**src/rtl/pin_bus_sequencer_pkg.sv**
```systemverilog
// Shared types and constants for the TinyTapeout pin bus sequencer.
// Pin drive values for each transfer phase are derived in one helper function.
package pin_bus_sequencer_pkg;

    typedef enum logic [1:0] {
        ST_IDLE    = 2'd0,
        ST_ADDR_HI = 2'd1,
        ST_ADDR_LO = 2'd2,
        ST_DATA    = 2'd3
    } state_e;

    localparam int RW_BIT  = 0;
    localparam int ALE_BIT = 1;

    localparam logic [7:0] OE_NONE = 8'h00;
    localparam logic [7:0] OE_CTRL = 8'h03;
    localparam logic [7:0] OE_ALL  = 8'hFF;

    typedef struct packed {
        logic [15:0] addr;
        logic        rw;
        logic [7:0]  wdata;
    } req_t;

    typedef struct packed {
        logic [7:0] uo;
        logic [7:0] uio;
        logic [7:0] oe;
    } pins_t;

    // Pin image that should be visible while the bus sits in state st.
    function automatic pins_t pins_for(input state_e st, input req_t r);
        pins_t p;
        p.uo  = 8'h00;
        p.uio = 8'h00;
        p.oe  = OE_NONE;
        case (st)
            ST_IDLE: begin
                p.oe = OE_NONE;
            end
            ST_ADDR_HI: begin
                p.uo           = r.addr[15:8];
                p.uio[ALE_BIT] = 1'b1;
                p.uio[RW_BIT]  = r.rw;
                p.oe           = OE_CTRL;
            end
            ST_ADDR_LO: begin
                p.uo          = r.addr[7:0];
                p.uio[RW_BIT] = r.rw;
                p.oe          = OE_CTRL;
            end
            ST_DATA: begin
                p.uo = r.addr[7:0];
                if (r.rw) begin
                    p.uio = 8'h00;
                    p.oe  = OE_NONE;
                end else begin
                    p.uio = r.wdata;
                    p.oe  = OE_ALL;
                end
            end
            default: begin
                p.oe = OE_NONE;
            end
        endcase
        return p;
    endfunction

endpackage

```
**src/rtl/pin_bus_sequencer_bus_wait_timer.sv**
```systemverilog
// Registers the external ready line and counts DATA-phase wait cycles,
// flagging completion either on ready or when the wait budget runs out.
module bus_wait_timer #(
    parameter int unsigned WAIT_MAX = 15
) (
    input  logic clk,
    input  logic rst_n,
    input  logic ext_rdy,
    input  logic in_data,
    output logic rdy_o,
    output logic done_o,
    output logic timeout_o
);

    localparam logic [7:0] WAIT_MAX_C = 8'(WAIT_MAX);

    logic       rdy_q, rdy_d;
    logic [7:0] cnt_q, cnt_d;
    logic       at_max_s;

    // Completion decode and saturating wait counter, cleared whenever DATA ends.
    always_comb begin
        rdy_d     = ext_rdy;
        at_max_s  = (cnt_q == WAIT_MAX_C);
        done_o    = in_data && (rdy_q || at_max_s);
        timeout_o = in_data && !rdy_q && at_max_s;
        if (!in_data || done_o) begin
            cnt_d = 8'd0;
        end else if (!rdy_q && !at_max_s) begin
            cnt_d = cnt_q + 8'd1;
        end else begin
            cnt_d = cnt_q;
        end
        rdy_o = rdy_q;
    end

    // Ready synchroniser stage and counter state.
    always_ff @(posedge clk or negedge rst_n) begin
        if (!rst_n) begin
            rdy_q <= 1'b0;
            cnt_q <= 8'd0;
        end else begin
            rdy_q <= rdy_d;
            cnt_q <= cnt_d;
        end
    end

endmodule

```
**src/rtl/pin_bus_sequencer.sv**
```systemverilog
// Sequences one 16-bit memory request onto the shared pins as ADDR_HI, ADDR_LO,
// DATA phases and returns read data to the core with a one-cycle response pulse.
module pin_bus_sequencer
    import pin_bus_sequencer_pkg::*;
#(
    parameter int unsigned WAIT_MAX  = 15,
    parameter logic [7:0]  IDLE_FILL = 8'hFF
) (
    input  logic        clk,
    input  logic        rst_n,
    input  logic        req_valid,
    output logic        req_ready,
    input  logic [15:0] req_addr,
    input  logic        req_rw,
    input  logic [7:0]  req_wdata,
    output logic        rsp_valid,
    output logic [7:0]  rsp_rdata,
    output logic        rsp_timeout,
    input  logic        ext_rdy,
    input  logic [7:0]  uio_in,
    output logic [7:0]  uo_out,
    output logic [7:0]  uio_out,
    output logic [7:0]  uio_oe,
    output logic        busy
);

    state_e     state_q, state_d;
    req_t       req_q, req_d;
    pins_t      pins_q, pins_d;
    logic       rsp_valid_q, rsp_valid_d;
    logic [7:0] rsp_rdata_q, rsp_rdata_d;
    logic       rsp_timeout_q, rsp_timeout_d;
    logic       in_data_s, done_s, timeout_s, rdy_s, accept_s;

    assign in_data_s = (state_q == ST_DATA);

    bus_wait_timer #(
        .WAIT_MAX (WAIT_MAX)
    ) u_wait_timer (
        .clk       (clk),
        .rst_n     (rst_n),
        .ext_rdy   (ext_rdy),
        .in_data   (in_data_s),
        .rdy_o     (rdy_s),
        .done_o    (done_s),
        .timeout_o (timeout_s)
    );

    // Next state, request latch, pin image for the upcoming state, and response.
    always_comb begin
        state_d       = state_q;
        req_d         = req_q;
        rsp_valid_d   = 1'b0;
        rsp_rdata_d   = rsp_rdata_q;
        rsp_timeout_d = rsp_timeout_q;

        // Ready depends only on state and the wait timer, never on req_valid.
        req_ready = (state_q == ST_IDLE) || (in_data_s && done_s);
        accept_s  = req_valid && req_ready;

        if (accept_s) begin
            req_d.addr  = req_addr;
            req_d.rw    = req_rw;
            req_d.wdata = req_wdata;
        end else begin
            req_d = req_q;
        end

        case (state_q)
            ST_IDLE: begin
                if (accept_s) begin
                    state_d = ST_ADDR_HI;
                end else begin
                    state_d = ST_IDLE;
                end
            end
            ST_ADDR_HI: begin
                state_d = ST_ADDR_LO;
            end
            ST_ADDR_LO: begin
                state_d = ST_DATA;
            end
            ST_DATA: begin
                if (done_s) begin
                    state_d       = accept_s ? ST_ADDR_HI : ST_IDLE;
                    rsp_valid_d   = 1'b1;
                    rsp_timeout_d = timeout_s;
                    if (req_q.rw) begin
                        rsp_rdata_d = timeout_s ? IDLE_FILL : uio_in;
                    end else begin
                        rsp_rdata_d = rsp_rdata_q;
                    end
                end else begin
                    state_d = ST_DATA;
                end
            end
            default: begin
                state_d = ST_IDLE;
            end
        endcase

        pins_d = pins_for(state_d, req_d);
    end

    // Architectural state and all registered outputs.
    always_ff @(posedge clk or negedge rst_n) begin
        if (!rst_n) begin
            state_q       <= ST_IDLE;
            req_q         <= '0;
            pins_q        <= '0;
            rsp_valid_q   <= 1'b0;
            rsp_rdata_q   <= 8'h00;
            rsp_timeout_q <= 1'b0;
        end else begin
            state_q       <= state_d;
            req_q         <= req_d;
            pins_q        <= pins_d;
            rsp_valid_q   <= rsp_valid_d;
            rsp_rdata_q   <= rsp_rdata_d;
            rsp_timeout_q <= rsp_timeout_d;
        end
    end

    assign uo_out      = pins_q.uo;
    assign uio_out     = pins_q.uio;
    assign uio_oe      = pins_q.oe;
    assign rsp_valid   = rsp_valid_q;
    assign rsp_rdata   = rsp_rdata_q;
    assign rsp_timeout = rsp_timeout_q;
    assign busy        = (state_q != ST_IDLE);

endmodule

```
**config.mk**
```make
export PLATFORM = asap7
export DESIGN_NAME = pin_bus_sequencer
export DESIGN_NICKNAME = d
export VERILOG_FILES = /design/src/rtl/pin_bus_sequencer_pkg.sv /design/src/rtl/pin_bus_sequencer_bus_wait_timer.sv /design/src/rtl/pin_bus_sequencer.sv
export SDC_FILE = /design/constraint.sdc
export NUM_CORES = 1
export LEC_CHECK = 0
export BUFFER_PORTS_ARGS = -buffer_cell BUFx2_ASAP7_75t_R
export CORE_MARGIN = 1.2
export CORE_UTILIZATION = 35
export CORNER = TC
export DETAILED_ROUTE_END_ITERATION = 10
export HOLD_SLACK_MARGIN = 5.0
export MAX_ROUTING_LAYER = M5
export SYNTH_ARGS = -nofsm -noshare
export SYNTH_HDL_FRONTEND = slang
export SYNTH_SLANG_ARGS = --single-unit
```
**constraint.sdc**
```tcl
# times in ps, capacitances in fF
create_clock -name clk -period 340 [get_ports clk]
set_input_delay 17 -clock clk [delete_from_list [all_inputs] [get_ports clk]]
set_output_delay 17 -clock clk [all_outputs]
set_load 10 [all_outputs]
```
* After elaboration in Yosys (flattened, before gate mapping)
Cells that the tools add are included.
Word-level totals: flip-flop bits (word level) 70, input port bits 37, output and inout bits 36, logic and storage cells 55
Cells by class: $add $sub $neg 1, eq/ne operators 7, muxes and demuxes 15, reductions and logical operators 20
Operators by type and width (number):
- $mux W25 | 1
- $mux W8 | 3
- $pmux W8 S3 | 1
- $mux W16 | 1
- $pmux W8 S2 | 1
- $add A8 B1 Y8 const B | 1
- $eq A2 B2 Y1 const B | 4
- $eq A8 B4 Y1 const B | 1
- $pmux W2 S4 | 1
- $logic_and A1 B1 Y1 | 6
- $mux W6 | 1
- $eq A2 B1 Y1 const B | 2
- $logic_not A2 Y1 | 2
- $pmux W1 S2 | 2
- $reduce_bool A2 Y1 | 2
- $reduce_or A2 Y1 | 2
- $logic_not A1 Y1 | 3
- $logic_or A1 B1 Y1 | 3
- $mux W1 | 3
- $reduce_and A3 Y1 | 1
- $mux W2 | 1
- $reduce_and A2 Y1 | 1

* Logic depth before layout (Yosys ltp)
Gate-level depths: netlist (run 1).
depth in word-level cells 12, mapped depth 6, gate-level depth less buffers 6

* By module
Synthesis (run 1) repeated with hierarchy kept, for this count alone.
Unflattened totals: cell total of the unflattened synthesis 250, area total of the unflattened synthesis 38.666 um2
By module, submodules not included:
- pin_bus_sequencer | instances 1, cells each 207, area each 31.843 um2, sequential area each 17.817 um2
- bus_wait_timer | instances 1, cells each 43, area each 6.823 um2, sequential area each 3.412 um2

* Least setup slack after synthesis (run 1)
Ideal clock, no wire load.
path type register -> register, start register u_wait_timer.cnt_q[0], end register state_q[1], setup time 8.3 ps, arrival 305.1 ps, data required time 331.7 ps, path slack 26.6 ps, cell stages (with the launch flop) 7, path buffers 1, clock period less this slack 313.4 ps, cell sequence DFFASRHQNx1 > OR4x2 > OR3x2 > AO21x1 > BUFx2 > NAND2x1 > INVx1
Between the ends: cells in the longest elaborated chain, start to end 5
RTL lines:
- start: declaration | line pin_bus_sequencer_bus_wait_timer.sv:18 | logic [7:0] cnt_q, cnt_d;
- start signal: assignment | line pin_bus_sequencer_bus_wait_timer.sv:44 | cnt_q <= cnt_d;
- $eq A8 B4 Y1 | line pin_bus_sequencer_bus_wait_timer.sv:24 | at_max_s = (cnt_q == WAIT_MAX_C);
- $logic_or A1 B1 Y1 | line pin_bus_sequencer_bus_wait_timer.sv:25 | done_o = in_data && (rdy_q || at_max_s);
- $logic_and A1 B1 Y1 | line pin_bus_sequencer_bus_wait_timer.sv:25
- $mux W2 | line pin_bus_sequencer.sv:84 | if (done_s) begin
- $pmux W2 S4 | line pin_bus_sequencer.sv:69 | case (state_q)
- net state_d[1] | line pin_bus_sequencer.sv:27 | state_e state_q, state_d;
- end signal: assignment | line pin_bus_sequencer.sv:115 | state_q <= state_d;
- end: declaration | line pin_bus_sequencer.sv:27
The timed path passes the listed nets, and every way through them passes these cells. A chain may end at the register's enable or synchronous reset.

==> run_results.csv, run 1 <==
group,metric,value,unit
synthesis,synth_most_common_cell,"DFFASRHQNx1",
floorplan,die_outline_area,156,um^2
place,cell_area_after_placement,44.5,um^2
critical_path,critPathMaxFanout,30,
critical_path,timing_worst_setup_path_type,"reg -> reg",
synthesis,postSynthRegisterBits,56,
critical_path,critical_path.reg2reg.startpoint,"u_wait_timer.cnt_q[3]",
global_routing,overflow,0,
clock_tree,numCtsBuffers,5,
clock_tree,cts.sink_count,56,
synthesis,synth_ff_type,"DFFASRHQNx1",
place,final_estimated_routing_congestion_in_global_placement,0.557,
synthesis,synthCells,228,
global_routing,maximum_number_of_pins_on_one_net_before_global_route_repair,57,
sta,finalHoldViolCount,0,
synthesis,seq_area_frac_synth,0.596,
sta,maxSlewViolCount,0,
pwr,p_clk_frac,0.092,
route,detail_route.wl_per_cell,1.46,um
sta,max_freq,3.05,GHz
synthesis,netlist.area_leader.share,0.596,
floorplan,die-width,12.5,um
finish,area_growth,46.4,%
synthesis,yosysWarnings,1,
synthesis,synthesis.area_per_instance,0.156,um^2
finish,final_net_count,476,
route,detail_route.first_pass.iterations,2,
synthesis,yosys.area.top_type,"DFFASRHQNx1",
clock_tree,clock_tree.root_cell,"BUFx2",
place,detailedPlacementHpwl,503,um
floorplan,die_height,12.5,um
sta,fin_worst_skew,8.09,ps
pwr,pwr-share-comb,0.580,
pwr,power_report.internal_total,0.000511,W
route,detail-route-antenna-nets,0,
min_path,worstHoldPathType,"in -> reg",
global_routing,grt_pass1_vias,2873,
finish,diodes,0,
pwr,cellPowerDensity,18500,nW/um^2
critical_path,timing.critical_path.from,"u_wait_timer.cnt_q[3]",
clock_tree,cts_tree,"built",
finish,stdcell_area,52.1,um^2
critical_path,start_kind,"flip-flop",
clock_tree,insertion_delay,62,ps
pwr,switching_power,0.000455,W
pwr,power_frac_seq,0.328,
pwr,leakage,36.4,nW
sta,timing.final.crit_share,0.964,
synthesis,netlist_top_cells_count,"DFFASRHQNx1 (56), INVx1 (44), OA21x2 (17), BUFx2 (15), NAND2x1 (14)",
floorplan,start_util,0.367,
finish,fill_cells,576,
min_path,hold_start,"uio_in[0]",
floorplan,boundaryPins,73,
global_routing,first_pass_grt_wire_length,1220,um
global_routing,globalRouteTotalUtil,0.0777,
synthesis,asyncSetResetFlopFracSynth,1.00,
critical_path,worst-endpoint-required,388,ps
synthesis,mappedNetlistArea,35.6,um^2
status,run_status,"complete, no violations",
place,port-buffer-count,72,
pwr,netSwitchingFraction,0.471,
job,max_cap_viol_count,0,
synthesis,synth_area_leaders,"DFFASRHQNx1 (60%), INVx1 (5.4%), OA21x2 (4.9%), NAND2x1 (3.4%), AO32x1 (3.3%)",
floorplan,core-area,97.1,um^2
critical_path,cp-end-kind,"flip-flop",
sta,fin_crit,328,ps
finish,fin_util,0.537,
route,detail_route.vias_per_cell,5.40,
sta,report.final.setup_viol,0,
sta,max_slew_headroom_at_the_worst_pin,0.241,
route,routed-via-count,2765,
route,drc,0,
floorplan,core.rowCount,36,
critical_path,worst_ep_arrival_time,376,ps
clock_tree,htreeDepth,2,
pwr,irDropWorstVdd,6.37,mV
clock_tree,clockBufferDepth,2,
sta,worst_pin_slew,243,ps
sta,setup_repair_after_global_routing_missed_its_margin,"false",
synthesis,netlist_cell_types,26,
sta,final.setup.tns,0,ps
route,initialDrtViolationCount,43,
finish,post_route_cells_drive_above_1_share,0.500,
route,drt_wl_total,747,um
clock_tree,clk_transition_reported_paths,55,ps
[routing by layer]
metal / global-route usage / routed length (um) / vias up
M2: 0.124 / 275 / 1501
M5: 0.0196 / 36 / 0
M4: 0.0175 / 63 / 37
M6: - / 0 / 0
M7: - / 0 / -
M3: 0.129 / 371 / 125
M1: - / - / 1102
[per-stage QoR]
| stage | hold WS [ps] | cells | total power, W | worst slack, ps |
|---|---|---|---|---|
| detailed placement | 22.5 | 415 | 0.000833 | 24.1 |
| global placement | 22.5 | 415 | 0.000829 | 31.1 |
| finish | 8.97 | 512 | 0.000966 | 12.3 |
| global route | 5.51 | 512 | 0.000998 | 2.67 |
| floorplan | -4.16 | 283 | 0.000747 | 26.6 |
| CTS | 7.22 | 507 | 0.000970 | 0.0850 |
[state kept, by name, summed over array words and instances, names as in the netlist]
| register | count |
|---|---|
| rsp_timeout | 1 |
| u_wait_timer.rdy_o | 1 |
| rsp_valid | 1 |
| uio_oe | 2 |
| uo_out | 8 |
| rsp_rdata | 8 |
| uio_out | 8 |
| u_wait_timer.cnt_q | 8 |
| req_q | 17 |
| state_q | 2 |
[what timing repair did]
action                                  in CTS  in global routing
gates resized for setup                      3                  1
hold buffers                                80                  1
setup buffers                                4                  4
endpoints found under the hold margin       94                  1
pin swaps                                    3                  2
endpoints found under the setup margin       1                  6
[worst max-delay path, stage by stage, from the launching register on]
cell,delay (ps)
DFFASRHQNx1,71
OR4x2,55
OR3x2,39
BUFx3,26
AO21x1,26
BUFx6f,30
NAND2x1,22
OA21x2,24
BUFx2,17
[layout make-up]
cell class	count	area, um^2	share of cell area
clock buffers	5	0.365	0.00699
clock inverters	3	0.539	0.0103
inverters	44	1.92	0.0369
multi-input cells	110	11.1	0.213
flip-flops and latches	56	21.2	0.407
well taps	72	2.10	0.0403
tie cells	56	2.45	0.0470
repair buffers	166	12.4	0.238
[layout by cell type, fill, tap and decap left out, drive strengths merged]
cell type    n
BUF        171
DFFASRHQN   56
TIEHI       56
INV         46
OA21        17
NAND2       14
AND2        14
AO21        12
AO32        10
OR4          9
AND3         7
OA211        6
OR3          6
NOR2         3
OAI21        3
XOR2         3
OR2          2
AOI21        1
AND4         1
AND5         1
AO222        1
CKINVDC      1
[final timing paths]
check / to / cells after the start / slack, ps
max: req_q[3] / 8 / 12
min: rsp_rdata[0] / 4 / 9
max reg2reg: req_q[3] / 8 / 12
min reg2reg: rsp_timeout / 2 / 66
max in group asynchronous: state_q[1] / 2 / 277
min in group asynchronous: u_wait_timer.cnt_q[1] / 2 / 12
[power groups by stage]
| stage | sequential (W) | clock [W] | combinational (W) |
|---|---|---|---|
| final | 0.000317 | 0.0000894 | 0.000560 |
| after global placement | 0.000324 | 0 | 0.000505 |
| after CTS | 0.000317 | 0.0000920 | 0.000561 |
| after global routing | 0.000321 | 0.0000966 | 0.000581 |
| after floorplan | 0.000316 | 0 | 0.000431 |
| after detailed placement | 0.000324 | 0 | 0.000508 |
[kinds of logic after synthesis]
group           after synthesis  synth area share
compound gates               50             0.149
xor+xnor                      3            0.0135
buf+inv                      61            0.0913
flops                        56             0.596
other cells                   1           0.00123
simple gates                 57             0.149
Note: power is estimated with default switching activity, not from simulation.
==> inputs of run 2 (changes only) <==
Settings changed: RECOVER_POWER set to 50.
==> run_results.csv, run 2 (synthesis results as in run 1) <==
group,metric,value,unit
pwr,pwr-share-comb,0.580,
sta,worst_pin_slew,243,ps
status,run_status,"complete, no violations",
floorplan,core.rowCount,36,
sta,final.hold.worst_slack,8.97,ps
finish,largest_register_ff_count,17,
pwr,switching_power,0.000455,W
critical_path,critical-path-slowest-cell,"DFFASRHQNx1",
global_routing,overflow,0,
critical_path,worst-path-buf-inv,3,
clock_tree,cts_tree,"built",
finish,post_route_cells_drive_above_1_share,0.500,
min_path,holdPathEnd,"rsp_rdata[0]",
finish,diodes,0,
critical_path,rr_worst_depth,8,
pwr,power_report.internal_total,0.000511,W
clock_tree,clk_transition_reported_paths,55,ps
sta,timing.final.crit_share,0.964,
sta,setup_repair_after_global_routing_missed_its_margin,"false",
pwr,cellPowerDensity,18500,nW/um^2
route,detail-route-antenna-nets,0,
finish,final_net_count,476,
critical_path,r2r-end,"req_q[3]",
route,drc,0,
route,wl_m4,63,um
place,port-buffer-count,72,
clock_tree,clockBufferDepth,2,
clock_tree,clock_tree.root_cell,"BUFx2",
clock_tree,insertion_delay,62,ps
finish,most_used_cells_in_the_layout_excluding_fill_and_tap_cells,"BUFx2 (158), DFFASRHQNx1 (56), TIEHIx1 (56), INVx1 (44), OA21x2 (17)",
sta,finalHoldViolCount,0,
min_path,hold_start,"uio_in[0]",
route,detail_route.first_pass.iterations,2,
critical_path,critPathMaxFanout,30,
finish,final-seq-area,21.2,um^2
sta,max_freq,3.05,GHz
route,drt_wl_total,747,um
critical_path,path_cells,"OR4x2 > OR3x2 > BUFx3 > AO21x1 > BUFx6f > NAND2x1 > OA21x2 > BUFx2",
min_path,hold_depth,4,
floorplan,start_util,0.367,
route,routed-via-count,2767,
global_routing,globalRouteTotalUtil,0.0777,
place,detailedPlacementHpwl,503,um
sta,final.setup.tns,0,ps
pwr,leakage,36.3,nW
critical_path,cp-end-kind,"flip-flop",
clock_tree,htreeDepth,2,
sta,max_slew_headroom_at_the_worst_pin,0.241,
floorplan,boundaryPins,73,
critical_path,worst-endpoint-required,388,ps
min_path,worstHoldPathType,"in -> reg",
sta,fin_worst_skew,8.09,ps
sta,report.final.setup_viol,0,
floorplan,die_outline_area,156,um^2
critical_path,start_kind,"flip-flop",
clock_tree,numCtsBuffers,5,
finish,layout_commonest_cell,"BUFx2",
critical_path,critical_path.top_delay_family,"simple AND/OR/NAND/NOR gates",
critical_path,ff2ff_setup_slack,12,ps
route,detail_route.wl_per_cell,1.46,um
critical_path,timing_worst_setup_path_type,"reg -> reg",
clock_tree,cts.sink_count,56,
global_routing,first_pass_grt_wire_length,1220,um
route,initialDrtViolationCount,43,
finish,fill_cells,577,
sta,fin_crit,328,ps
pwr,irDropWorstVdd,6.37,mV
pwr,p_clk_frac,0.092,
finish,multi_input_area,11.1,um^2
global_routing,maximum_number_of_pins_on_one_net_before_global_route_repair,57,
critical_path,max_stage_delay,71,ps
finish,largest-register,"req_q",
global_routing,grt_pass1_vias,2873,
floorplan,core-area,97.1,um^2
floorplan,die_height,12.5,um
job,max_cap_viol_count,0,
pwr,power_frac_seq,0.328,
route,route.m3.wl,371,um
finish,area_growth,46.4,%
route,detail_route.vias_per_cell,5.40,
pwr,netSwitchingFraction,0.471,
critical_path,worst_ep_arrival_time,376,ps
critical_path,critical_path.reg2reg.startpoint,"u_wait_timer.cnt_q[3]",
route,routedLengthm2,275,um
place,final_estimated_routing_congestion_in_global_placement,0.557,
sta,maxSlewViolCount,0,
floorplan,die-width,12.5,um
run 2: cell types whose count changed in the layout (fill, tap and decap cells not counted):
cell	before	now
BUFx2	157	158
BUFx3	12	11
run 2: stage by stage:
| stage | power [W] | util | cell area, um^2 | std cells | setup WS [ps] |
|---|---|---|---|---|---|
| detailed placement | 0.000833 | 0.459 | 44.5 | 415 | 24.1 |
| global route | 0.000998 | 0.537 | 52.1 | 512 | 2.67 |
| floorplan | 0.000747 | - | 38.0 | 283 | 26.6 |
| finish | 0.000966 | 0.537 | 52.1 | 512 | 12.3 |
| global placement | 0.000829 | 0.459 | 44.5 | 415 | 31.1 |
| CTS | 0.000970 | 0.532 | 51.7 | 507 | 0.0850 |
run 2: cell type report:
cell class | count | share of cell area
repair buffers | 166 | 0.238
clock inverters | 3 | 0.0104
well taps | 72 | 0.0403
inverters | 44 | 0.0369
clock buffers | 5 | 0.00699
multi-input cells | 110 | 0.213
flip-flops and latches | 56 | 0.407
tie cells | 56 | 0.0470
run 2: tightest hold or removal path, cell delays in order:
cell,delay [ps]
BUFx2,15
BUFx2,17
OR4x1,31
OA21x2,17
run 2: per-layer routing:
metal,GRT usage,part of all wire,vias to the layer above
M1,-,-,1102
M6,-,0,0
M5,0.0196,0.048,0
M4,0.0175,0.084,37
M3,0.129,0.50,125
M7,-,0,-
M2,0.124,0.37,1503
run 2: timing repair:
action                     in CTS  in global routing
setup buffers                   4                  4
setup endpoints to repair       1                  6
hold buffers                   80                  1
pin swaps                       3                  2
resized for setup               3                  1
hold endpoints to repair       94                  1
run 2: power by group through the flow:
stage | clock [W] | sequential, W | combinational [W]
3_3_place_gp | 0 | 0.000324 | 0.000505
3_5_place_dp | 0 | 0.000324 | 0.000508
6_report | 0.0000894 | 0.000317 | 0.000560
2_1_floorplan | 0 | 0.000316 | 0.000431
5_1_grt | 0.0000966 | 0.000321 | 0.000581
4_1_cts | 0.0000920 | 0.000317 | 0.000561
run 2: worst max-delay path by stage:
stage | slack [ps] | cells past startpoint | start | end
6_report | 12 | 8 | u_wait_timer.cnt_q[3] | req_q[3]
5_1_grt | 3 | 5 | u_wait_timer.cnt_q[3] | req_ready
4_1_cts | 0.08 | 5 | u_wait_timer.cnt_q[0] | req_ready
3_5_place_dp | 24 | 6 | u_wait_timer.cnt_q[1] | uio_out[3]
3_3_place_gp | 31 | 6 | u_wait_timer.cnt_q[1] | uio_out[6]
2_1_floorplan | 27 | 6 | u_wait_timer.cnt_q[0] | state_q[1]
==> inputs of run 3 (changes only) <==
Settings changed: CORE_UTILIZATION 35 to 53, PLACE_DENSITY set to 0.81, RECOVER_POWER 50 to not set.
==> run_results.csv, run 3 (synthesis results as in run 1) <==
group,metric,value,unit
min_path,holdPathEnd,"req_q[6]",
status,run_status,"complete, no violations",
sta,final.setup.tns,0,ps
finish,largest_register_ff_count,17,
sta,fin_worst_skew,5.59,ps
route,detail_route.vias_per_cell,5.73,
floorplan,start_util,0.558,
finish,stdcell_area,51.1,um^2
global_routing,grtUsagem4,0.0332,
route,detail-route-antenna-nets,0,
route,routed-via-count,2825,
critical_path,rr_worst_depth,7,
critical_path,worst_ep_arrival_time,311,ps
finish,largest-register,"req_q",
finish,diodes,0,
global_routing,maximum_number_of_pins_on_one_net_before_global_route_repair,57,
pwr,power_report.internal_total,0.000504,W
global_routing,gr-usage-m2,0.171,
pwr,p_clk_frac,0.093,
sta,max_freq,3.05,GHz
global_routing,grt.busiest_layer,"M3",
finish,post_route_cells_drive_above_1_share,0.492,
global_routing,gr-usage-m3,0.186,
min_path,worstHoldPathType,"in -> reg",
clock_tree,clk_transition_reported_paths,47,ps
clock_tree,insertion_delay,58,ps
clock_tree,clock_tree.root_cell,"BUFx2",
floorplan,die_outline_area,112,um^2
route,detail_route.wl_per_cell,1.56,um
place,cell_area_after_placement,44.2,um^2
clock_tree,cts_tree,"built",
sta,maxSlewViolCount,0,
pwr,switching_power,0.000445,W
min_path,hold_start,"req_wdata[6]",
finish,final_net_count,471,
clock_tree,cts.sink_count,56,
sta,timing.final.crit_share,0.964,
clock_tree,clockBufferDepth,2,
finish,fin_util,0.800,
pwr,pwr-share-comb,0.574,
global_routing,globalRouteTotalUtil,0.111,
pwr,leakage,35.6,nW
sta,finalHoldViolCount,0,
place,detailedPlacementHpwl,507,um
critical_path,r2r-end,"uio_out[6]",
route,detail_route.first_pass.iterations,4,
finish,fill_cells,275,
finish,area_growth,43.5,%
finish,most_used_cells_in_the_layout_excluding_fill_and_tap_cells,"BUFx2 (154), DFFASRHQNx1 (56), TIEHIx1 (56), INVx1 (44), OA21x2 (17)",
floorplan,core.rowCount,29,
finish,layout_commonest_cell,"BUFx2",
sta,fin_crit,328,ps
min_path,hold_depth,4,
route,drt_wl_total,769,um
floorplan,boundaryPins,73,
floorplan,core-area,63.8,um^2
sta,worst_pin_slew,246,ps
clock_tree,htreeDepth,2,
sta,max_slew_headroom_at_the_worst_pin,0.231,
pwr,cellPowerDensity,18600,nW/um^2
critical_path,critical_path.reg2reg.startpoint,"u_wait_timer.cnt_q[3]",
critical_path,cp-end-kind,"primary output",
clock_tree,numCtsBuffers,5,
critical_path,critPathMaxFanout,5,
finish,multi_input_area,11.1,um^2
critical_path,ff2ff_setup_slack,16,ps
floorplan,die-width,10.6,um
place,final_estimated_routing_congestion_in_global_placement,0.595,
critical_path,start_kind,"flip-flop",
job,max_cap_viol_count,0,
pwr,netSwitchingFraction,0.469,
global_routing,first_pass_grt_wire_length,1250,um
pwr,irDropWorstVdd,4.67,mV
sta,report.final.setup_viol,0,
route,drc,0,
global_routing,overflow,0,
critical_path,worst-endpoint-required,323,ps
place,port-buffer-count,72,
critical_path,timing_worst_setup_path_type,"reg -> out",
route,initialDrtViolationCount,63,
finish,final-seq-area,21.2,um^2
pwr,power_frac_seq,0.333,
floorplan,die_height,10.6,um
global_routing,grt_pass1_vias,2825,
sta,setup_repair_after_global_routing_missed_its_margin,"false",
==> run 3: cell count changes in the layout (fill, tap and decap cells not counted) <==
cell,previous run,this run
BUFx2,158,154
AO21x2,1,0
BUFx8,0,1
INVx5,1,0
BUFx4f,0,1
AO21x1,11,12
CKINVDCx6p67,1,0
BUFx6f,2,1
==> run 3: area by class of cell <==
cell class                      count  share of cell area
Multi-Input combinational cell    110               0.217
Tap cell                           58              0.0331
Clock inverter                      1             0.00171
Clock buffer                        7              0.0120
Timing Repair Buffer              161               0.235
Tie cell                           56              0.0479
Inverter                           44              0.0377
Sequential cell                    56               0.416
==> run 3: power by group through the flow <==
stage	combinational (W)	sequential, W	clock (W)
6_report	0.000545	0.000316	0.0000883
3_5_place_dp	0.000509	0.000323	0
4_1_cts	0.000541	0.000316	0.0000885
3_3_place_gp	0.000503	0.000322	0
2_1_floorplan	0.000431	0.000316	0
5_1_grt	0.000564	0.000320	0.0000924
==> run 3: worst max-delay path by stage <==
stage                           from    endpoint  slack [ps]
5_1_grt        u_wait_timer.cnt_q[3]   req_ready         0.4
3_3_place_gp   u_wait_timer.cnt_q[1]  uio_out[5]          31
4_1_cts        u_wait_timer.cnt_q[1]   req_ready           5
6_report       u_wait_timer.cnt_q[3]   req_ready          12
3_5_place_dp   u_wait_timer.cnt_q[1]  uio_out[7]          24
2_1_floorplan  u_wait_timer.cnt_q[0]  state_q[1]          27
==> run 3: stage by stage <==
stage	power, W	instances	worst slack (ps)	hold slack, ps
detailed placement	0.000832	402	24.0	22.6
global placement	0.000825	402	31.1	22.6
global route	0.000976	493	0.397	5.31
CTS	0.000946	485	4.98	5.82
finish	0.000949	493	12.3	8.38
floorplan	0.000747	283	26.6	-4.16
==> run 3: worst max-delay path, cell delays in order, from the launching register on <==
cell,delay (ps)
DFFASRHQNx1,70
OR4x2,56
OR3x2,39
AO21x1,31
NAND2x1,22
BUFx4f,32
==> run 3: repair_timing <==
item	4_1_cts	5_1_grt
setup buffers	4	2
endpoints found under the hold margin	50	6
pin swaps	1	1
setup endpoints to repair	1	1
cloned	0	0
hold buffers	71	6
resized for setup	2	0
==> run 3: routing by layer <==
metal	routed length [um]	up-vias	part of all wire
M3	401	228	0.52
M1	-	1092	-
M5	38	0	0.049
M6	0	0	0
M7	0	-	0
M4	90	41	0.12
M2	239	1464	0.31
